## src/rtl/i2c_scl_gen_if.sv

```systemverilog
// SCL generator bus bundle: run request and pad readback in, open-drain drive,
// phase strobes and status out. The controller side uses master, the generator uses slave.
interface i2c_scl_gen_if;
    // en is a level request, not a handshake: it is sampled only in IDLE and on the last HIGH cycle.
    logic       en;
    logic       scl_in;
    logic       scl_drive_low;
    logic       tick_fall;
    logic       tick_low_mid;
    logic       tick_rise;
    logic       tick_high_mid;
    logic       stretching;
    logic       stretch_timeout;
    logic       busy;
    logic [1:0] state_dbg;

    modport master (
        output en, scl_in,
        input  scl_drive_low, tick_fall, tick_low_mid, tick_rise, tick_high_mid,
        input  stretching, stretch_timeout, busy, state_dbg
    );

    modport slave (
        input  en, scl_in,
        output scl_drive_low, tick_fall, tick_low_mid, tick_rise, tick_high_mid,
        output stretching, stretch_timeout, busy, state_dbg
    );
endinterface

```

## src/rtl/i2c_scl_gen.sv

```systemverilog
// Programmable I2C SCL generator with open-drain drive, clock-stretch detection,
// optional stretch timeout and mid-phase strobes for the SDA bit engine.
module i2c_scl_gen #(
    parameter int CLK_FREQ_HZ     = 50_000_000,
    parameter int SCL_FREQ_HZ     = 100_000,
    parameter int LOW_PCT         = 50,
    parameter int STRETCH_TIMEOUT = 0
) (
    input logic         clk,
    input logic         rst,
    i2c_scl_gen_if.slave bus
);
    localparam int PERIOD      = CLK_FREQ_HZ / SCL_FREQ_HZ;
    localparam int LOW_CYCLES  = PERIOD * LOW_PCT / 100;
    localparam int HIGH_CYCLES = PERIOD - LOW_CYCLES;
    localparam int MAX_LH      = (LOW_CYCLES > HIGH_CYCLES) ? LOW_CYCLES : HIGH_CYCLES;
    localparam int MAX_ALL     = (MAX_LH > STRETCH_TIMEOUT) ? MAX_LH : STRETCH_TIMEOUT;
    localparam int CNT_W       = $clog2(MAX_ALL + 1);

    typedef logic [CNT_W-1:0] cnt_t;

    // Strobes are registered, so each compare fires one count early to land on the target count.
    localparam cnt_t LOW_MID_PRE  = cnt_t'(LOW_CYCLES / 2 - 1);
    localparam cnt_t LOW_LAST     = cnt_t'(LOW_CYCLES - 1);
    localparam cnt_t HIGH_MID_PRE = cnt_t'(HIGH_CYCLES / 2 - 1);
    localparam cnt_t HIGH_LAST    = cnt_t'(HIGH_CYCLES - 1);
    localparam cnt_t SYNC_PRELOAD = cnt_t'(3);
    localparam cnt_t BUDGET_PRE   = cnt_t'(2);
    localparam cnt_t TIMEOUT_PRE  = cnt_t'((STRETCH_TIMEOUT > 0) ? STRETCH_TIMEOUT - 1 : 0);

    if (LOW_CYCLES < 8 || HIGH_CYCLES < 8) begin : g_bad_timing
        $error("i2c_scl_gen: LOW_CYCLES and HIGH_CYCLES must both be at least 8");
    end

    typedef enum logic [1:0] {
        S_IDLE      = 2'd0,
        S_LOW       = 2'd1,
        S_HIGH_WAIT = 2'd2,
        S_HIGH      = 2'd3
    } state_t;

    state_t     state;
    cnt_t       cnt;
    logic [1:0] sync;

    assign bus.state_dbg = state;

    always_ff @(posedge clk) begin
        if (rst) begin
            state                <= S_IDLE;
            cnt                  <= '0;
            sync                 <= 2'b11;
            bus.scl_drive_low    <= 1'b0;
            bus.tick_fall        <= 1'b0;
            bus.tick_low_mid     <= 1'b0;
            bus.tick_rise        <= 1'b0;
            bus.tick_high_mid    <= 1'b0;
            bus.stretching       <= 1'b0;
            bus.stretch_timeout  <= 1'b0;
            bus.busy             <= 1'b0;
        end else begin
            sync                 <= {sync[0], bus.scl_in};
            bus.tick_fall        <= 1'b0;
            bus.tick_low_mid     <= 1'b0;
            bus.tick_rise        <= 1'b0;
            bus.tick_high_mid    <= 1'b0;
            bus.stretch_timeout  <= 1'b0;
            case (state)
                S_IDLE: begin
                    if (bus.en) begin
                        state             <= S_LOW;
                        cnt               <= '0;
                        bus.scl_drive_low <= 1'b1;
                        bus.tick_fall     <= 1'b1;
                        bus.busy          <= 1'b1;
                    end
                end
                S_LOW: begin
                    if (cnt == LOW_MID_PRE) bus.tick_low_mid <= 1'b1;
                    if (cnt == LOW_LAST) begin
                        state             <= S_HIGH_WAIT;
                        cnt               <= '0;
                        bus.scl_drive_low <= 1'b0;
                        bus.tick_rise     <= 1'b1;
                    end else begin
                        cnt <= cnt + cnt_t'(1);
                    end
                end
                S_HIGH_WAIT: begin
                    // The preload accounts for the two synchroniser flops plus this decision cycle.
                    if (sync[1]) begin
                        state          <= S_HIGH;
                        cnt            <= SYNC_PRELOAD;
                        bus.stretching <= 1'b0;
                    end else if (STRETCH_TIMEOUT != 0 && cnt == TIMEOUT_PRE) begin
                        state               <= S_IDLE;
                        cnt                 <= '0;
                        bus.stretch_timeout <= 1'b1;
                        bus.stretching      <= 1'b0;
                        bus.busy            <= 1'b0;
                    end else begin
                        if (cnt != '1) cnt <= cnt + cnt_t'(1);
                        if (cnt == BUDGET_PRE) bus.stretching <= 1'b1;
                    end
                end
                S_HIGH: begin
                    if (cnt == HIGH_MID_PRE) bus.tick_high_mid <= 1'b1;
                    if (cnt == HIGH_LAST) begin
                        cnt <= '0;
                        if (bus.en) begin
                            state             <= S_LOW;
                            bus.scl_drive_low <= 1'b1;
                            bus.tick_fall     <= 1'b1;
                        end else begin
                            state    <= S_IDLE;
                            bus.busy <= 1'b0;
                        end
                    end else begin
                        cnt <= cnt + cnt_t'(1);
                    end
                end
                default: state <= S_IDLE;
            endcase
        end
    end
endmodule

```

## src/flat_wrapper.sv

```systemverilog
// flat-port wrapper written by rule: the top's interface ports become plain ports
module i2c_scl_gen_flat 
#(
    parameter int CLK_FREQ_HZ     = 50_000_000,
    parameter int SCL_FREQ_HZ     = 100_000,
    parameter int LOW_PCT         = 50,
    parameter int STRETCH_TIMEOUT = 0
)
  (clk, rst, bus_en, bus_scl_in, bus_scl_drive_low, bus_tick_fall, bus_tick_low_mid, bus_tick_rise, bus_tick_high_mid, bus_stretching, bus_stretch_timeout, bus_busy, bus_state_dbg);
  i2c_scl_gen_if bus_i ();
  input logic clk;
  input logic rst;
  input wire logic [$bits(bus_i.en)-1:0] bus_en;
  input wire logic [$bits(bus_i.scl_in)-1:0] bus_scl_in;
  output wire logic [$bits(bus_i.scl_drive_low)-1:0] bus_scl_drive_low;
  output wire logic [$bits(bus_i.tick_fall)-1:0] bus_tick_fall;
  output wire logic [$bits(bus_i.tick_low_mid)-1:0] bus_tick_low_mid;
  output wire logic [$bits(bus_i.tick_rise)-1:0] bus_tick_rise;
  output wire logic [$bits(bus_i.tick_high_mid)-1:0] bus_tick_high_mid;
  output wire logic [$bits(bus_i.stretching)-1:0] bus_stretching;
  output wire logic [$bits(bus_i.stretch_timeout)-1:0] bus_stretch_timeout;
  output wire logic [$bits(bus_i.busy)-1:0] bus_busy;
  output wire logic [$bits(bus_i.state_dbg)-1:0] bus_state_dbg;
  assign bus_i.en = bus_en;
  assign bus_i.scl_in = bus_scl_in;
  assign bus_scl_drive_low = bus_i.scl_drive_low;
  assign bus_tick_fall = bus_i.tick_fall;
  assign bus_tick_low_mid = bus_i.tick_low_mid;
  assign bus_tick_rise = bus_i.tick_rise;
  assign bus_tick_high_mid = bus_i.tick_high_mid;
  assign bus_stretching = bus_i.stretching;
  assign bus_stretch_timeout = bus_i.stretch_timeout;
  assign bus_busy = bus_i.busy;
  assign bus_state_dbg = bus_i.state_dbg;
  i2c_scl_gen #(.CLK_FREQ_HZ(CLK_FREQ_HZ), .SCL_FREQ_HZ(SCL_FREQ_HZ), .LOW_PCT(LOW_PCT), .STRETCH_TIMEOUT(STRETCH_TIMEOUT)) u_core (.clk(clk), .rst(rst), .bus(bus_i));
endmodule
```

## config.mk

```make
export PLATFORM = ihp-sg13g2
export DESIGN_NAME = i2c_scl_gen_flat
export DESIGN_NICKNAME = d
export VERILOG_FILES = /design/src/rtl/i2c_scl_gen_if.sv /design/src/rtl/i2c_scl_gen.sv /design/src/flat_wrapper.sv
export SDC_FILE = /design/constraint.sdc
export NUM_CORES = 1
export LEC_CHECK = 0
export ABC_AREA = 1
export BUFFER_PORTS_ARGS = -buffer_cell sg13g2_buf_2
export CORE_MARGIN = 24
export CORE_UTILIZATION = 25
export CTS_CLUSTER_SIZE = 4
export DETAILED_ROUTE_END_ITERATION = 10
export PLACE_DENSITY = 0.39
export REMOVE_ABC_BUFFERS = 1
export SLEW_MARGIN = 15
export SYNTH_ARGS = -nofsm -noshare
export SYNTH_HDL_FRONTEND = slang
export SYNTH_SLANG_ARGS = --single-unit
```

## constraint.sdc

```tcl
create_clock -name clk -period 1.5 [get_ports clk]
set_input_delay 0.3 -clock clk [delete_from_list [all_inputs] [get_ports clk]]
set_output_delay 0.3 -clock clk [all_outputs]
set_load 0.02 [all_outputs]
```

==> impl_metrics.py, run 1 <==
metrics = {
    "layout": {
        "fin_util": 0.316,
        "antennaDiodeCount": 0,
        "drive_gt1_frac": 0.161,
        "area_delta_synth_final_pct": 17.0,
        "n_fill_cell": 472,
        "fin_area_um2": 2130,
        "final_nets": 166,
    },
    "route": {
        "routedWlPerCell_um": 20.7,
        "dr.pass1.iters": 4,
        "ant_nets": 0,
        "vias_per_cell": 5.34,
        "drt_iter0_markers": 18,
        "routed_wl_um": 3330,
        "num_vias": 859,
        "drc": 0,
    },
    "clocking": {
        "clockBufferDepth": 2,
        "cts.repair.resized": 0,
        "insertion_delay_ns": 0.19,
        "cts_tree": "built",
        "root_buffer": "buf_4",
        "h-tree-depth": 2,
        "ctsHoldBuffers": 0,
        "cts.sinks": 19,
        "clk_pin_slew_worst_paths_ns": 0.04,
        "postCtsSetupBuffers": 0,
        "cts_buffers": 5,
    },
    "die": {
        "nWellTaps": 0,
        "core-area_um2": 6740,
        "die_y_um": 133,
        "initial_core_util": 0.270,
        "io_pins": 14,
        "die_width_um": 133,
        "row_count": 21,
        "dieArea_um2": 17800,
    },
    "yosys": {
        "ys_ff_latch": 19,
        "avgSynthCellArea_um2": 14.5,
        "ys_top_cells_by_area": "dfrbpq_1 (51%), nand2_1 (10%), a21oi_1 (6.5%)",
        "post_synth_and_or_nand_nor_area_fraction": 0.303,
        "synth-main-ff-cell": "dfrbpq_1",
        "yosysTopAreaCell": "dfrbpq_1",
        "syn-cell-area_um2": 1820,
        "synthCells": 126,
        "synth_cell_type_count": 23,
        "synth_comb_area_leader": "simple AND/OR/NAND/NOR gates",
        "muxShareOfSynthArea": 0,
        "synth_seq_area_share": 0.510,
        "yosysWarningCount": 1,
        "synth-xor-area-share": 0.0239,
        "synth_compound_area_frac": 0.0945,
        "synth_top_area_share": 0.510,
    },
    "grt": {
        "top_usage_layer": "Metal2",
        "use_metal2": 0.0645,
        "grt_pass1_wl_um": 5360,
        "antenna_found_initial": 0,
        "grt.metal3_usage": 0.0498,
        "grtUsageTotal": 0.0282,
        "grtUsagemetal4": 0,
        "grt_pass1_vias": 884,
        "overflow": 0,
        "grt_max_degree": 9,
    },
    "critical_path": {
        "worst_setup_path_start_kind": "flip-flop",
        "cpPeakStageDelay_ns": 0.28,
        "worstPathBufferInverterCount": 1,
        "arrival_ns": 1.21,
        "required_ns": 1.56,
        "worstPathMaxFanout": 6,
        "end_kind": "flip-flop",
        "slowest_stage": "o21ai_1",
        "crit_path_cell_trace": "nand2_2 -> nor2_2 -> inv_2 -> o21ai_1 -> nand2_1 -> a21oi_1",
        "path_class": "reg -> reg",
        "crit_family": "compound AO/OA/AOI/OAI gates",
    },
    "timing": {
        "clock_skew_ns": 0.00542,
        "setup_viol": 0,
        "setup_tns_ns": 0,
        "setup_slack_ns": 0.343,
        "drv_slew": 0,
        "fin_crit_sh": 0.772,
        "finalHoldViolations": 0,
        "rsz0062_at_grt": "false",
        "min_period_ns": 1.16,
        "max_freq_mhz": 864,
        "slew_headroom": 0.871,
        "tightest_slew_ns": 0.322,
        "drv_fanout": 0,
    },
    "job": {
        "drv_cap": 0,
    },
    "placed_design": {
        "place_area_um2": 2060,
        "routabilityCongestion": 0.472,
        "hpwl_um": 2680,
        "portBuffers": 12,
        "dp_slack_ns": 0.381,
    },
    "pwr": {
        "leakagePower_nw": 291,
        "ir_drop_mv": 5.77,
        "p_per_area_nw_per_um2": 503,
        "finalPower_w": 0.00107,
    },
    "outcome": {
        "status": "completed",
    },
    "hold_path": {
        "hold_path_class": "reg -> reg",
    },
}
==> metrics by stage <==
step	hold WS, ns	cells
detailed placement	0.265	155
global placement	0.259	155
CTS	0.263	161
floorplan	0.253	142
finish	0.271	161
global route	0.260	161
==> worst paths after layout <==
check,startpoint,end,slack [ns],cells after the start
worst min-delay path,u_core.sync[0]$_SDFF_PP1_,u_core.sync[1]$_SDFF_PP1_,0.27,1
worst min register to register,u_core.sync[0]$_SDFF_PP1_,u_core.sync[1]$_SDFF_PP1_,0.27,1
worst max-delay path,u_core.cnt[0]$_SDFFE_PP0P_,u_core.cnt[0]$_SDFFE_PP0P_,0.34,6
worst max register to register,u_core.cnt[0]$_SDFFE_PP0P_,u_core.cnt[0]$_SDFFE_PP0P_,0.34,6
==> Yosys cell counts (all sizes together) (3+ instances only) <==
cell type,n
a21oi,13
nor3,3
o21ai,6
inv,16
nand2b,6
nand3,6
nand4,3
nor2,14
nand2,28
dfrbpq,19
==> power breakdown <==
part           total, W  switching, W  internal, W
combinational  0.000105     0.0000696    0.0000351
sequential     0.000726     0.0000157     0.000710
clock          0.000242      0.000117     0.000125
==> layout make-up <==
class / instances / area (um^2) / area share
flip-flops and latches: 19 / 931 / 0.436
clock inverters: 1 / 5.44 / 0.00255
inverters: 16 / 94.3 / 0.0442
clock buffers: 5 / 72.6 / 0.0340
multi-input cells: 87 / 769 / 0.361
tie cells: 20 / 145 / 0.0680
repair buffers: 13 / 116 / 0.0544
==> sequential cells by signal (all words and copies together), names as in the netlist <==
register and cells:
u_core.cnt 8, u_core.bus.stretching 1, u_core.bus.tick_low_mid 1, u_core.bus.tick_fall 1, u_core.bus.tick_rise 1, u_core.bus.busy 1
u_core.bus.state_dbg 2, u_core.sync 2, u_core.bus.tick_high_mid 1, u_core.bus.scl_drive_low 1
==> cells by family (layout without fill, tap and decap cells) <==
group                     count (synthesis)  after routing
other                                     2             20
buffers and inverters                    18             35
and+or+nand+nor                          65             65
AOI/OAI and AO/OA                        19             19
xor gates and xnor gates                  3              3
DFF                                      19             19
==> cell usage in the layout (no fill, tap or decap), drive strengths merged <==
master / n
o21ai: 6
nor3: 3
dfrbpq: 19
nand2: 28
buf: 18
tiehi: 19
xor2: 1
nand4: 3
nand3b: 1
nand3: 6
nor2b: 2
nor4: 2
tielo: 1
a21oi: 13
nor2: 14
xnor2: 2
nand2b: 6
inv: 17
==> worst reg2reg max path, stage delays in order, from the launching register on <==
cell      delay (ns)
dfrbpq_1        0.24
nand2_2         0.11
nor2_2          0.15
inv_2           0.05
o21ai_1         0.28
nand2_1         0.10
a21oi_1         0.10
==> per-layer routing <==
metal / part of all wire / wire (um) / vias up
Metal5: 0 / 0 / -
Metal4: 0.019 / 63 / 0
Metal3: 0.47 / 1580 / 12
Metal2: 0.51 / 1680 / 379
Metal1: - / - / 468
(Power assumes the default switching activity.)
==> run 2, diff against run 1 <==
Settings changed: PLACE_DENSITY 0.39 to 0.4.
Clock period 1.5 ns to 1.02 ns, I/O delays scaled along.
==> impl_metrics.py, run 2 (synthesis gave the netlist of run 1 again) <==
metrics = {
    "die": {
        "dieArea_um2": 17800,
        "io_pins": 14,
        "die_width_um": 133,
        "nWellTaps": 0,
        "initial_core_util": 0.270,
        "row_count": 21,
        "die_y_um": 133,
        "core-area_um2": 6740,
    },
    "layout": {
        "layout_common_cells": "nand2_1 (23), tiehi (19), dfrbpq_1 (17)",
        "register_area_um2": 934,
        "final_nets": 184,
        "top_register": "u_core.cnt",
        "n_fill_cell": 470,
        "area_delta_synth_final_pct": 26.8,
        "multi_input_area_um2": 802,
        "antennaDiodeCount": 0,
        "mostFrequentLayoutCell": "nand2_1",
        "largest_reg_flops": 8,
        "drive_gt1_frac": 0.201,
    },
    "timing": {
        "slew_headroom": 0.928,
        "setup_tns_ns": 0,
        "finalHoldViolations": 0,
        "setup_viol": 0,
        "clock_skew_ns": 0.00182,
        "tightest_slew_ns": 0.181,
        "drv_slew": 0,
        "max_freq_mhz": 1080,
        "fin_crit_sh": 0.904,
        "drv_fanout": 0,
        "whs_ns": 0.177,
        "min_period_ns": 0.923,
        "rsz0062_at_grt": "false",
    },
    "route": {
        "dr.pass1.iters": 3,
        "vias_per_cell": 4.97,
        "drt_iter0_markers": 40,
        "wl_metal2_um": 1700,
        "wl_metal4_um": 50,
        "drc": 0,
        "num_vias": 890,
        "ant_nets": 0,
        "routed_wl_um": 3330,
        "dr_wl_metal3_um": 1580,
        "routedWlPerCell_um": 18.6,
    },
    "clocking": {
        "clockBufferDepth": 2,
        "root_buffer": "buf_4",
        "cts_buffers": 5,
        "cts_tree": "built",
        "ctsHoldBuffers": 0,
        "insertion_delay_ns": 0.18,
        "h-tree-depth": 2,
        "cts.sinks": 19,
        "clk_pin_slew_worst_paths_ns": 0.04,
    },
    "critical_path": {
        "path_class": "reg -> reg",
        "worstPathMaxFanout": 4,
        "worst_setup_path_start_kind": "flip-flop",
        "required_ns": 1.08,
        "arrival_ns": 0.99,
        "end_kind": "flip-flop",
    },
    "placed_design": {
        "routabilityCongestion": 0.473,
        "hpwl_um": 2680,
        "portBuffers": 12,
    },
    "grt": {
        "grt_pass1_wl_um": 5310,
        "grt_max_degree": 8,
        "grt_pass1_vias": 935,
        "grtUsageTotal": 0.0276,
        "overflow": 0,
        "antenna_found_initial": 0,
    },
    "pwr": {
        "ir_drop_mv": 4.49,
        "leakagePower_nw": 281,
        "finalPower_w": 0.00160,
        "p_per_area_nw_per_um2": 690,
    },
    "job": {
        "drv_cap": 0,
    },
    "outcome": {
        "status": "completed",
    },
    "hold_path": {
        "hold_path_class": "in -> reg",
    },
}
==> run 2: cell types whose count changed in the layout (fill, tap and decap cells not counted) <==
cell	before	now
buf_1	1	16
buf_2	12	14
buf_4	5	6
dfrbpq_1	19	17
dfrbpq_2	0	2
nand2_1	25	23
nand2_2	3	5
nor2_1	11	10
nor2_2	3	4
nor4_1	2	0
nor4_2	0	2
==> run 2: timing repair <==
| action | 4_1_cts | 5_1_grt |
|---|---|---|
| resized for setup | 0 | 8 |
| setup endpoints to repair | 0 | 11 |
| setup buffers | 0 | 1 |
| endpoints found under the hold margin | 0 | 0 |
==> run 2: layer usage <==
layer	part of all wire	global-route usage	up-vias
Metal1	-	-	503
Metal5	0	0	-
Metal4	0.015	0	0
Metal3	0.47	0.0506	4
Metal2	0.51	0.0606	383
==> run 2: report_power, final <==
part / total (W) / switching (W) / internal, W
clock: 0.000344 / 0.000161 / 0.000183
combinational: 0.000185 / 0.000115 / 0.0000705
sequential: 0.00107 / 0.0000205 / 0.00105
==> run 2: stage by stage <==
stage | cell area (um^2) | setup WS (ns) | utilization | std cells
3_3_place_gp | 2190 | 0.0245 | 0.324 | 172
5_1_grt | 2310 | 0.00421 | 0.343 | 179
4_1_cts | 2270 | 0.0409 | 0.336 | 178
3_5_place_dp | 2190 | 0.0524 | 0.324 | 172
6_report | 2310 | 0.0974 | 0.343 | 179
2_1_floorplan | 1940 | 0.0716 | - | 142
==> run 2: layout make-up <==
| cell class | count | share of cell area |
|---|---|---|
| Clock buffer | 5 | 0.0314 |
| Clock inverter | 1 | 0.00235 |
| Inverter | 16 | 0.0408 |
| Multi-Input combinational cell | 87 | 0.347 |
| Sequential cell | 19 | 0.404 |
| Tie cell | 20 | 0.0628 |
| Timing Repair Buffer | 31 | 0.111 |
==> run 2: worst paths after layout <==
check        slack, ns  cells past startpoint                  startpoint                         end
min               0.18                      2                  bus_scl_in   u_core.sync[0]$_SDFF_PP1_
min reg2reg       0.27                      1   u_core.sync[0]$_SDFF_PP1_   u_core.sync[1]$_SDFF_PP1_
max                0.1                      7  u_core.cnt[3]$_SDFFE_PP0P_  u_core.cnt[6]$_SDFFE_PP0P_
max reg2reg        0.1                      7  u_core.cnt[3]$_SDFFE_PP0P_  u_core.cnt[6]$_SDFFE_PP0P_
==> run 2: worst max-delay path, stage by stage (launching register included) <==
cell,delay [ns]
dfrbpq_1,0.22
nand2_1,0.10
nor2_2,0.09
buf_2,0.11
nand2_1,0.07
xnor2_1,0.08
nand2_1,0.06
a21oi_1,0.07
==> run 3, diff against run 2 <==
Settings changed: ABC_AREA 1 to default.
==> impl_metrics.py, run 3 <==
metrics = {
    "clocking": {
        "root_buffer": "buf_4",
        "ctsHoldBuffers": 0,
        "h-tree-depth": 2,
        "clk_pin_slew_worst_paths_ns": 0.04,
        "cts_tree": "built",
        "clockBufferDepth": 2,
        "insertion_delay_ns": 0.19,
        "cts_buffers": 5,
        "cts.sinks": 19,
    },
    "pwr": {
        "leakagePower_nw": 340,
        "finalPower_w": 0.00153,
        "ir_drop_mv": 3.91,
        "p_per_area_nw_per_um2": 617,
    },
    "route": {
        "wl_metal2_um": 2180,
        "routedWlPerCell_um": 21.8,
        "dr.pass1.iters": 2,
        "routed_wl_um": 3910,
        "drt_iter0_markers": 46,
        "dr_wl_metal3_um": 1720,
        "ant_nets": 0,
        "drc": 0,
        "num_vias": 979,
        "vias_per_cell": 5.47,
        "wl_metal4_um": 7,
    },
    "yosys": {
        "synthCells": 121,
        "yosysWarningCount": 1,
        "synth_cell_type_count": 32,
        "synth.most_common_cell": "dfrbpq_1",
        "synth_seq_area_share": 0.458,
        "yosysTopAreaCell": "dfrbpq_1",
        "ys_top_cells_by_area": "dfrbpq_1 (46%), buf_8 (5.8%), a21oi_1 (4.5%)",
        "ys_ff_latch": 19,
        "syn-cell-area_um2": 2030,
        "synth_top_area_share": 0.458,
        "avgSynthCellArea_um2": 16.8,
        "netlist_top_cells_count": "dfrbpq_1 (19), a21oi_1 (10), o21ai_1 (10)",
        "synth-main-ff-cell": "dfrbpq_1",
    },
    "timing": {
        "finalHoldViolations": 0,
        "drv_fanout": 0,
        "whs_ns": 0.180,
        "fin_crit_sh": 0.992,
        "setup_tns_ns": 0,
        "max_freq_mhz": 988,
        "setup_viol": 0,
        "drv_slew": 0,
        "rsz0062_at_grt": "true",
        "min_period_ns": 1.01,
        "tightest_slew_ns": 0.155,
        "clock_skew_ns": 0.00548,
        "slew_headroom": 0.938,
    },
    "die": {
        "io_pins": 14,
        "core-area_um2": 7800,
        "die_y_um": 138,
        "initial_core_util": 0.261,
        "row_count": 23,
        "dieArea_um2": 19100,
        "die_width_um": 138,
        "nWellTaps": 0,
    },
    "grt": {
        "grt_pass1_wl_um": 5970,
        "top_usage_layer": "Metal2",
        "use_metal2": 0.0678,
        "antenna_found_initial": 0,
        "overflow": 0,
        "grtUsagemetal4": 0,
        "grtUsageTotal": 0.0283,
        "grt_pass1_vias": 1011,
        "grt_max_degree": 9,
        "grt.metal3_usage": 0.0475,
    },
    "hold_path": {
        "hold_path_class": "in -> reg",
    },
    "layout": {
        "area_delta_synth_final_pct": 21.8,
        "top_register": "u_core.cnt",
        "layout_common_cells": "buf_1 (22), buf_2 (19), tiehi (19)",
        "final_nets": 184,
        "largest_reg_flops": 8,
        "fin_util": 0.317,
        "fin_area_um2": 2480,
        "drive_gt1_frac": 0.274,
        "mostFrequentLayoutCell": "buf_1",
        "antennaDiodeCount": 0,
    },
    "job": {
        "drv_cap": 0,
    },
    "critical_path": {
        "path_class": "reg -> reg",
        "worst_setup_path_start_kind": "flip-flop",
        "arrival_ns": 1.08,
        "worstPathMaxFanout": 5,
        "end_kind": "flip-flop",
        "required_ns": 1.08,
    },
    "placed_design": {
        "portBuffers": 12,
        "routabilityCongestion": 0.453,
        "place_area_um2": 2290,
        "hpwl_um": 2980,
    },
    "outcome": {
        "status": "completed",
    },
}
run 3: final cells by class:
type,count,area (um^2)
clock buffer,5,72.6
clock inverter,1,5.44
fill,541,5330
inverter,9,50.8
multi-input combinational,83,913
sequential,19,943
tie,20,145
timing repair buffer,42,347
run 3: logic make-up (layout without fill, tap and decap cells):
family          after synthesis  count (layout)  share of synthesized area
other cells                   2              20                    0.00714
mux                           3               3                     0.0277
flops                        19              19                      0.458
compound gates               26              26                      0.130
buf+inv                      17              57                     0.0963
xor+xnor                      2               2                     0.0143
simple gates                 52              52                      0.267
run 3: what timing repair did:
item	in CTS	in global routing
setup endpoints to repair	3	14
cloned	0	0
endpoints found under the hold margin	0	0
pin swaps	0	6
gates resized for setup	3	14
setup buffers	1	7
run 3: report_power, final:
part           total [W]  internal (W)  switching, W
combinational   0.000132     0.0000517     0.0000803
clock           0.000353      0.000183      0.000170
sequential       0.00104       0.00103     0.0000135
run 3: per-layer routing:
| layer | part of all wire | up-vias |
|---|---|---|
| Metal5 | 0 | - |
| Metal3 | 0.44 | 2 |
| Metal1 | - | 538 |
| Metal4 | 0.0018 | 0 |
| Metal2 | 0.56 | 439 |
run 3: through the flow:
| step | std cells | setup WS, ns |
|---|---|---|
| after global placement | 165 | 0.0181 |
| after CTS | 172 | 0.00194 |
| after global routing | 179 | -0.0179 |
| after floorplan | 131 | -0.0462 |
| final | 179 | 0.00812 |
| after detailed placement | 165 | 0.0218 |
run 3: worst paths after layout:
check	endpoint	slack (ns)	depth (start not counted)	start
max reg2reg	u_core.cnt[6]$_SDFFE_PP0P_	0.008	5	u_core.cnt[0]$_SDFFE_PP0P_
max	u_core.cnt[6]$_SDFFE_PP0P_	0.008	5	u_core.cnt[0]$_SDFFE_PP0P_
min	u_core.sync[0]$_SDFF_PP1_	0.18	2	bus_scl_in
min reg2reg	u_core.sync[1]$_SDFF_PP1_	0.29	1	u_core.sync[0]$_SDFF_PP1_
run 3: critical path: stages, from the launching register on:
cell and delay (ns):
dfrbpq_2 0.21, and4_2 0.19, nor2b_2 0.15, buf_1 0.11, and4_2 0.19, nor4_1 0.05
